--- config.mk ---
export PLATFORM = ihp-sg13g2
export DESIGN_NAME = hilo_ctrl
export DESIGN_NICKNAME = d
export VERILOG_FILES = /design/src/rtl/hilo_pkg.sv /design/src/rtl/hilo_timer.sv /design/src/rtl/hilo_ctrl.sv
export SDC_FILE = /design/constraint.sdc
export NUM_CORES = 1
export LEC_CHECK = 0
export ABC_AREA = 1
export BUFFER_PORTS_ARGS = -buffer_cell sg13g2_buf_2
export CAP_MARGIN = 10
export CORE_UTILIZATION = 45
export CTS_BUF_LIST = sg13g2_buf_8 sg13g2_buf_16
export DETAILED_ROUTE_END_ITERATION = 10
export GPL_TIMING_DRIVEN = 0
export PLACE_DENSITY = 0.79
export SETUP_SLACK_MARGIN = 0.1
export SYNTH_ARGS = -nofsm -noshare
export SYNTH_HDL_FRONTEND = slang
export SYNTH_SLANG_ARGS = --single-unit
--- constraint.sdc ---
create_clock -name clk -period 1 [get_ports clk]
set_input_delay 0.15 -clock clk [delete_from_list [all_inputs] [get_ports clk]]
set_output_delay 0.15 -clock clk [all_outputs]
set_load 0.05 [all_outputs]
--- src/rtl/hilo_pkg.sv ---
// Shared encodings and default sizing for the HI/LO sequencer and its timer.
package hilo_pkg;

  // Default datapath width and wait-state budget; the top exposes both as parameters.
  localparam int unsigned DefDataW   = 32;
  localparam int unsigned DefTimeout = 40;

  // Width of the wait counter. TIMEOUT must stay in 1..63 to fit.
  localparam int unsigned CntW = 6;

  // CPU-side operation encodings on the op port.
  localparam logic [1:0] OP_MULT = 2'b00;
  localparam logic [1:0] OP_DIV  = 2'b01;
  localparam logic [1:0] OP_MTHI = 2'b10;
  localparam logic [1:0] OP_MTLO = 2'b11;

  // Sequencer states: idle, or waiting on one of the two arithmetic units.
  typedef enum logic [1:0] {
    IDLE      = 2'b00,
    WAIT_MULT = 2'b01,
    WAIT_DIV  = 2'b10
  } state_e;

endpackage

--- src/rtl/hilo_timer.sv ---
// Wait-state counter: cleared while idle, counts up while waiting on a unit, and
// saturates at Timeout so it can never wrap back to a value below the limit.
module hilo_timer
  import hilo_pkg::*;
#(
  parameter int unsigned Timeout = DefTimeout
) (
  input  logic clk_i,
  input  logic rst_ni,
  input  logic clr_i,
  input  logic en_i,
  output logic expired_o
);

  localparam logic [CntW-1:0] Limit = CntW'(Timeout);

  logic [CntW-1:0] cnt_d;
  logic [CntW-1:0] cnt_q;

  // Next count: clear wins over enable; hold once the limit is reached.
  always_comb begin
    cnt_d = cnt_q;
    if (clr_i) begin
      cnt_d = '0;
    end else if (en_i && (cnt_q != Limit)) begin
      cnt_d = cnt_q + CntW'(1);
    end
  end

  // Counter register.
  always_ff @(posedge clk_i or negedge rst_ni) begin
    if (!rst_ni) begin
      cnt_q <= '0;
    end else begin
      cnt_q <= cnt_d;
    end
  end

  assign expired_o = (cnt_q == Limit);

endmodule

--- src/rtl/hilo_ctrl.sv ---
// HI/LO owner and launch sequencer for the multiplier and divider. Accepts one
// request in IDLE, latches operands, pulses the unit's go, holds busy until the
// unit reports done (or the wait budget runs out) and copies the result into HI/LO.
module hilo_ctrl
  import hilo_pkg::*;
#(
  parameter int unsigned DATA_W  = DefDataW,
  parameter int unsigned TIMEOUT = DefTimeout
) (
  input  logic              clk,
  input  logic              reset,
  input  logic              start,
  input  logic [1:0]        op,
  input  logic [DATA_W-1:0] src_a,
  input  logic [DATA_W-1:0] src_b,
  output logic [DATA_W-1:0] opnd_a,
  output logic [DATA_W-1:0] opnd_b,
  output logic              mult_go,
  output logic              div_go,
  input  logic              mult_done,
  input  logic [DATA_W-1:0] mult_hi,
  input  logic [DATA_W-1:0] mult_lo,
  input  logic              div_done,
  input  logic [DATA_W-1:0] div_hi,
  input  logic [DATA_W-1:0] div_lo,
  output logic [DATA_W-1:0] hi,
  output logic [DATA_W-1:0] lo,
  output logic              busy,
  output logic              div_zero,
  output logic              timeout_err
);

  state_e state_d, state_q;

  logic [DATA_W-1:0] hi_d, hi_q;
  logic [DATA_W-1:0] lo_d, lo_q;
  logic [DATA_W-1:0] opnd_a_d, opnd_a_q;
  logic [DATA_W-1:0] opnd_b_d, opnd_b_q;
  logic              mult_go_d, mult_go_q;
  logic              div_go_d, div_go_q;
  logic              busy_d, busy_q;
  logic              div_zero_d, div_zero_q;
  logic              timeout_err_d, timeout_err_q;

  logic tmr_clr;
  logic tmr_en;
  logic tmr_expired;

  hilo_timer #(
    .Timeout (TIMEOUT)
  ) u_timer (
    .clk_i     (clk),
    .rst_ni    (reset),
    .clr_i     (tmr_clr),
    .en_i      (tmr_en),
    .expired_o (tmr_expired)
  );

  // Next-state and registered-output logic; pulses default low every cycle.
  always_comb begin
    state_d       = state_q;
    hi_d          = hi_q;
    lo_d          = lo_q;
    opnd_a_d      = opnd_a_q;
    opnd_b_d      = opnd_b_q;
    busy_d        = busy_q;
    mult_go_d     = 1'b0;
    div_go_d      = 1'b0;
    div_zero_d    = 1'b0;
    timeout_err_d = 1'b0;
    tmr_clr       = 1'b0;
    tmr_en        = 1'b0;

    unique case (state_q)
      IDLE: begin
        // Keeping the counter cleared here means it reads 0 on the first wait cycle.
        tmr_clr = 1'b1;
        if (start) begin
          unique case (op)
            OP_MULT: begin
              opnd_a_d  = src_a;
              opnd_b_d  = src_b;
              mult_go_d = 1'b1;
              busy_d    = 1'b1;
              state_d   = WAIT_MULT;
            end
            OP_DIV: begin
              if (src_b == '0) begin
                // Never launch the divider on a zero divisor; HI/LO are left alone.
                div_zero_d = 1'b1;
              end else begin
                opnd_a_d = src_a;
                opnd_b_d = src_b;
                div_go_d = 1'b1;
                busy_d   = 1'b1;
                state_d  = WAIT_DIV;
              end
            end
            OP_MTHI: hi_d = src_a;
            OP_MTLO: lo_d = src_a;
          endcase
        end
      end

      WAIT_MULT: begin
        tmr_en = 1'b1;
        // A done on the expiry cycle still counts as a successful completion.
        if (mult_done) begin
          hi_d    = mult_hi;
          lo_d    = mult_lo;
          busy_d  = 1'b0;
          state_d = IDLE;
        end else if (tmr_expired) begin
          timeout_err_d = 1'b1;
          busy_d        = 1'b0;
          state_d       = IDLE;
        end
      end

      WAIT_DIV: begin
        tmr_en = 1'b1;
        if (div_done) begin
          hi_d    = div_hi;
          lo_d    = div_lo;
          busy_d  = 1'b0;
          state_d = IDLE;
        end else if (tmr_expired) begin
          timeout_err_d = 1'b1;
          busy_d        = 1'b0;
          state_d       = IDLE;
        end
      end

      default: begin
        busy_d  = 1'b0;
        state_d = IDLE;
      end
    endcase
  end

  // State and output registers; reset abandons any op in flight.
  always_ff @(posedge clk or negedge reset) begin
    if (!reset) begin
      state_q       <= IDLE;
      hi_q          <= '0;
      lo_q          <= '0;
      opnd_a_q      <= '0;
      opnd_b_q      <= '0;
      mult_go_q     <= 1'b0;
      div_go_q      <= 1'b0;
      busy_q        <= 1'b0;
      div_zero_q    <= 1'b0;
      timeout_err_q <= 1'b0;
    end else begin
      state_q       <= state_d;
      hi_q          <= hi_d;
      lo_q          <= lo_d;
      opnd_a_q      <= opnd_a_d;
      opnd_b_q      <= opnd_b_d;
      mult_go_q     <= mult_go_d;
      div_go_q      <= div_go_d;
      busy_q        <= busy_d;
      div_zero_q    <= div_zero_d;
      timeout_err_q <= timeout_err_d;
    end
  end

  assign hi          = hi_q;
  assign lo          = lo_q;
  assign opnd_a      = opnd_a_q;
  assign opnd_b      = opnd_b_q;
  assign mult_go     = mult_go_q;
  assign div_go      = div_go_q;
  assign busy        = busy_q;
  assign div_zero    = div_zero_q;
  assign timeout_err = timeout_err_q;

  // busy is a registered copy of "not idle"; go pulses only ever open a busy window.
  a_busy_tracks_state: assert property (@(posedge clk) disable iff (!reset)
    busy_q == (state_q != IDLE));
  a_go_exclusive: assert property (@(posedge clk) disable iff (!reset)
    !(mult_go_q && div_go_q));
  a_go_implies_busy: assert property (@(posedge clk) disable iff (!reset)
    (mult_go_q || div_go_q) |-> busy_q);

endmodule
==> results of run 1 <==
-- stage by stage --
| step | worst slack (ps) | TNS (ps) | cell area (um^2) | instances |
|---|---|---|---|---|
| after floorplan | -15.11 | -717.7 | 12750 | 677 |
| after global placement | -1149 | -182900 | 15750 | 1008 |
| after detailed placement | -1159 | -107780 | 16240 | 1075 |
| after CTS | -237.5 | -25940 | 20680 | 1231 |
| after global routing | -445.8 | -40300 | 22370 | 1260 |
| final | -379.0 | -32590 | 22370 | 1260 |
-- synthesized netlist by cell type, drive strengths merged, types with 3 or more instances --
| master | instances | share of area |
|---|---|---|
| dfrbpq | 141 | 0.55 |
| o21ai | 114 | 0.082 |
| nand2 | 86 | 0.068 |
| inv | 77 | 0.034 |
| nor2 | 62 | 0.042 |
| a22oi | 49 | 0.042 |
| mux2 | 48 | 0.069 |
| buf | 44 | 0.070 |
| a21oi | 25 | 0.019 |
| a221oi | 16 | 0.018 |
| nand3 | 4 | 0.0029 |
| nor3 | 4 | 0.0029 |
| nand4 | 3 | 0.0026 |
-- layer usage --
layer,global-route usage,vias to the layer above,wire length [um]
Metal1,-,3600,-
Metal2,0.3761,3854,26020
Metal3,0.1973,415,18690
Metal4,0.006801,7,3455
Metal5,0,-,83
-- critical path: stages, from the launching register on --
cell	delay, ps
sg13g2_dfrbpq_2	190
sg13g2_nor2_2	80
sg13g2_buf_8	90
sg13g2_buf_16	60
sg13g2_nand2_2	60
sg13g2_inv_2	50
sg13g2_nand2_2	110
sg13g2_buf_16	110
sg13g2_buf_4	80
sg13g2_buf_16	70
sg13g2_buf_16	70
sg13g2_buf_8	70
sg13g2_o21ai_1	170
-- what timing repair did --
item,CTS,global route
setup buffers,38,26
pin swaps,23,16
hold buffers,56,1
setup endpoints to repair,157,250
endpoints found under the hold margin,57,1
resized for setup,194,199
-- cells by family after synthesis --
group                  share of synthesized area
flip-flops                                0.5457
AO/OA/AOI/OAI                             0.1608
XOR/XNOR                                0.001147
AND/OR/NAND/NOR                           0.1203
multiplexers                             0.06880
buffers and inverters                     0.1033
-- final timing paths --
| kind | startpoint | to | cells past startpoint |
|---|---|---|---|
| max | state_q[0] | opnd_a[1] | 12 |
| min | src_a[14] | opnd_a[14] | 3 |
| max reg2reg | state_q[0] | opnd_a[1] | 12 |
| min reg2reg | opnd_a[7] | opnd_a[7] | 2 |
| max in group asynchronous | reset | opnd_b[13] | 5 |
| min in group asynchronous | reset | opnd_a[31] | 3 |
-- state kept, by name, summed over array words and instances, names as in the netlist --
register and count:
hi 32, lo 32, opnd_a 32, opnd_b 32, u_timer.cnt_q 6, state_q 2, busy 1, div_go 1
div_zero 1, mult_go 1, timeout_err 1
-- power groups by stage --
stage,clock network (mW),logic [mW],registers [mW]
after detailed placement,0,13.5,12.5
final,6.99,19.8,12.9
after global routing,7.25,20.5,13.1
after floorplan,0,4.87,16.5
after global placement,0,12.8,12.4
after CTS,6.89,16.5,12.5
-- final cells by class --
type,instances,area share
clock inverters,13,0.003164
repair buffers,521,0.3360
flip-flops and latches,141,0.3104
inverters,77,0.01939
clock buffers,49,0.06725
multi-input cells,415,0.2072
plain buffers,44,0.05670
==> metrics.txt, run 1 <==
post-synthesis cell type count 25; static leakage 652.8 nW; Max Freq 0.7252 GHz; height of the die 202.7 um; Area growth, synth to finish 76.67%; clock-pin slew on the worst setup and hold paths 30 ps; placeable core area 27780 um^2; final max-slew violation count 0; failing checks max-fanout violations, negative setup slack; wire length of the first global-routing pass 63.09 mm; slew at the pin closest to its max-slew limit 286.2 ps; post-synthesis cell area 12660 um^2; power density relative to cell area 1775 nW/um^2; port bufs 331; setup slack of the critical path after layout -379.0 ps; register-to-register setup slack -380 ps; clock group share of total power 0.176; shortest clock period the worst path allows after layout 1379 ps; TritonCTS clock tree built; number of tapcells 0; highest net fanout along the worst path 4; part of the cycle the worst path needs 1.379; switching share of total power 0.3420; Inserted Clock Buffers 49; wire length after detailed routing 48.25 mm; Top-Level Pins 332; Post-Syn Nets 876; cell count after synthesis 677; count of synthesis-stage warnings from yosys 1; net switching power figure 13.58 mW; Critical Path End Type register; VDD IR-drop max 0.02345 V; Max-Cap Viols 0; antenna violations before repair 0; prevailing post-synth register cell sg13g2_dfrbpq_1; total number of vias 7876; total design power 39.70 mW; starting density of the core 0.4557; number of hold-slack violations in the final timing report 0; DR iter-0 viols 723; Max clock buf depth 3; site row count 44; area used by multi-input combinational logic 4634 um^2; sequential standard cell area 6942 um^2; post-synthesis area per instance 18.70 um^2; startpoint class of the critical path register; drt first pass iters 5; HPWL after detailed placement 31.85 mm; CP required 1200 ps; post-synthesis register bit count 141; RePlAce Congestion 0.6221; run status finished with violations; critical path arrival 1580 ps; clock network latency to the later pin of the worst-skew pair 370 ps; grt total ovfl 0; largest net degree at the start of global routing 17; final hold slack 25.24 ps; share of total power in combinational logic 0.498; remaining number of nets flagged by the antenna check after routing 0; fraction of layout instances using a drive strength above 1 0.5143; TritonCTS Sinks 141; final layout net count 1448; H-tree Lvls 5; number of antenna cells inserted 0; cell at the root of the clock tree sg13g2_buf_8; utilization after layout 0.8051; Finish-stage setup viols 134; unrepaired setup endpoints after global routing true; Final Skew 8.186 ps; total track usage 0.1397; total internal power 26.12 mW; part of the Yosys area used for sequential elements 0.5457; total of fill cells in the finished design 915; pins over their fanout limit 1; die area 41100 um^2; commonest non-fill, non-tap cells in the layout sg13g2_buf_2, sg13g2_dfrbpq_1, sg13g2_buf_8; relative slew slack 0.8858; post-detailed-route DRC marker count 0; most frequent standard cell in the layout excluding fill and tap cells sg13g2_buf_2; class of the tightest hold or removal check in -> reg; number of global-route vias before repair 7605; critical path class reg -> reg; Sequential Power Share 0.325; average detailed-routed wire length per instance 38.29 um; width of the die 202.7 um; average via count per standard cell 6.251
Power figures use the tool's default switching activity.
==> run 2, diff against run 1 <==
--- a/config.mk
+++ b/config.mk
@@ -17,3 +17,4 @@
 export SYNTH_ARGS = -nofsm -noshare
 export SYNTH_HDL_FRONTEND = slang
 export SYNTH_SLANG_ARGS = --single-unit
+export TNS_END_PERCENT = 10
==> run 2 against run 1 <==
Against the previous run: the run still ends with max-fanout violations, negative setup slack unresolved; critical path type unchanged; cell count decreased by 3.0%; sequential power about the same; highest routed layer unchanged; clock-buffer cell count unchanged; combinational power shrank 9%; sequential share of layout area grew 1.4 points; worst setup slack improved by 75 ps; first-iteration DRC count decreased by 36%; via count is 6.7% lower; utilization shrank 3.8 points; largest power group unchanged; hold slack got worse by 16 ps; die area did not move.
==> metrics.txt, run 2 (synthesis gave the netlist of run 1 again) <==
wire length after detailed routing 42.57 mm; critical path class reg -> reg; slew at the pin closest to its max-slew limit 259.0 ps; launch point of the worst reg-to-reg path state_q[1]; startpoint class of the critical path register; routed length on Metal2 22.77 mm; Area growth, synth to finish 68.33%; relative slew slack 0.8967; part of the cycle the worst path needs 1.304; setup slack of the critical path after layout -304.3 ps; site row count 44; number of tapcells 0; commonest non-fill, non-tap cells in the layout sg13g2_buf_2, sg13g2_dfrbpq_1, sg13g2_o21ai_1; net switching power figure 12.74 mW; CP Cell Sequence nor2_2 > buf_8 > buf_16 > nand2_2 > buf_1 > buf_1 > buf_1 > buf_1 > buf_1 > buf_1 > buf_2 > buf_8 > buf_8 > nor3_2; pins over their fanout limit 1; register-to-register setup slack -300 ps; final layout net count 1410; RePlAce Congestion 0.6097; run status finished with violations; number of hold-slack violations in the final timing report 0; Register-to-Register Path Depth 14; fraction of layout instances using a drive strength above 1 0.5000; switching share of total power 0.3386; H-tree Lvls 5; drt first pass iters 5; post-detailed-route DRC marker count 0; port bufs 331; utilization after layout 0.7671; total number of vias 7347; class of the tightest hold or removal check in -> reg; final max-slew violation count 0; cell repeated most along the worst path sg13g2_buf_1; DR iter-0 viols 461; Critical Path End Type register; Crit Reg-Reg Endpoint div_go; worst hold path depth 3; antenna violations before repair 0; Max Freq 0.7667 GHz; static leakage 682.3 nW; Metal4 layer wire length in the routed design 1.974 mm; clock group share of total power 0.183; starting density of the core 0.4557; CP required 1230 ps; cell at the root of the clock tree sg13g2_buf_8; Inserted Clock Buffers 49; width of the die 202.7 um; Hold EP opnd_a[13]; number of global-route vias before repair 7489; total internal power 24.88 mW; total track usage 0.1295; highest net fanout along the worst path 3; placeable core area 27780 um^2; clock network latency to the later pin of the worst-skew pair 370 ps; number of antenna cells inserted 0; Max clock buf depth 3; average detailed-routed wire length per instance 34.84 um; length of routed Metal3 wiring 17.79 mm; remaining number of nets flagged by the antenna check after routing 0; most frequent standard cell in the layout excluding fill and tap cells sg13g2_buf_2; critical path arrival 1540 ps; highest routing layer actually used Metal5; largest net degree at the start of global routing 17; failing checks max-fanout violations, negative setup slack; TritonCTS clock tree built; Finished Layout Cells 1222; die area 41100 um^2; shortest clock period the worst path allows after layout 1304 ps; total of fill cells in the finished design 1023; slowest cell on the critical path sg13g2_dfrbpq_2; wire length of the first global-routing pass 58.97 mm; Final Skew 3.484 ps; Top-Level Pins 332; HPWL after detailed placement 30.72 mm; Max-Cap Viols 0; TritonCTS Sinks 141; Finish-stage setup viols 134; unrepaired setup endpoints after global routing true; VDD IR-drop max 0.02799 V; launch point of the worst hold path src_a[13]; power density relative to cell area 1765 nW/um^2; setup tns final -27160 ps; share of total power in combinational logic 0.481; Max stage delay on crit path 190 ps; placed cells 1075; clock-pin slew on the worst setup and hold paths 30 ps; height of the die 202.7 um; Sequential Power Share 0.336; average via count per standard cell 6.012; grt total ovfl 0
## run 2: cell count changes in the layout (fill, tap and decap cells not counted), sizes merged
cell	change
buf	-31
dlygate4sd3	-7
## run 2: per-layer routing
| layer | vias up | GRT usage |
|---|---|---|
| Metal4 | 4 | 0.008312 |
| Metal2 | 3532 | 0.3258 |
| Metal5 | - | 0 |
| Metal3 | 283 | 0.1990 |
| Metal1 | 3528 | - |
## run 2: what timing repair did
action                                  in CTS  in global routing
gates cloned                                 0                  0
setup buffers                               21                 14
hold buffers                                47                  3
endpoints found under the setup margin     174                241
pin swaps                                   15                 25
hold endpoints to repair                    48                  3
gates resized for setup                    180                152
## run 2: power groups by stage
stage	Combinational (mW)	Clock (mW)	Sequential (mW)
3_5_place_dp	13.3	0	12.4
2_1_floorplan	4.78	0	16.5
3_3_place_gp	12.7	0	12.4
4_1_cts	15.8	6.86	12.4
5_1_grt	18.9	7.16	12.8
6_report	18.1	6.88	12.6
## run 2: worst max path at each step
stage	slack, ps	end	start
after floorplan	-20	hi[12]	state_q[1]
after global placement	-1130	timeout_err	reset
after detailed placement	-1090	opnd_a[9]	src_b[2]
after CTS	-220	opnd_a[22]	state_q[1]
final	-300	div_go	state_q[1]
after global routing	-350	div_go	state_q[1]
## run 2: cell type report
cell class / instances / area, um^2 / share of cell area
buffer: 44 / 1199 / 0.05627
sequential: 141 / 6916 / 0.3245
multi-input combinational: 415 / 4538 / 0.2129
timing repair buffer: 483 / 6648 / 0.3119
clock buffer: 49 / 1504 / 0.07058
clock inverter: 13 / 70.76 / 0.003320
inverter: 77 / 435.5 / 0.02043
## run 2: stage by stage
stage	power, mW	hold slack [ps]	area [um^2]	setup slack [ps]
after floorplan	21.25	205.9	12660	-15.11
after global placement	25.05	274.2	15670	-1132
after detailed placement	25.77	279.3	16150	-1087
after CTS	35.08	0.2919	20040	-216.9
after global routing	38.84	-2.324	21310	-347.2
final	37.62	9.246	21310	-304.3
## run 2: worst max-delay path, delay by kind of cell, from the launching register on
family	cells	cell delay, ps
buffers and inverters	11	780
and+or+nand+nor	3	190
DFF	1	190
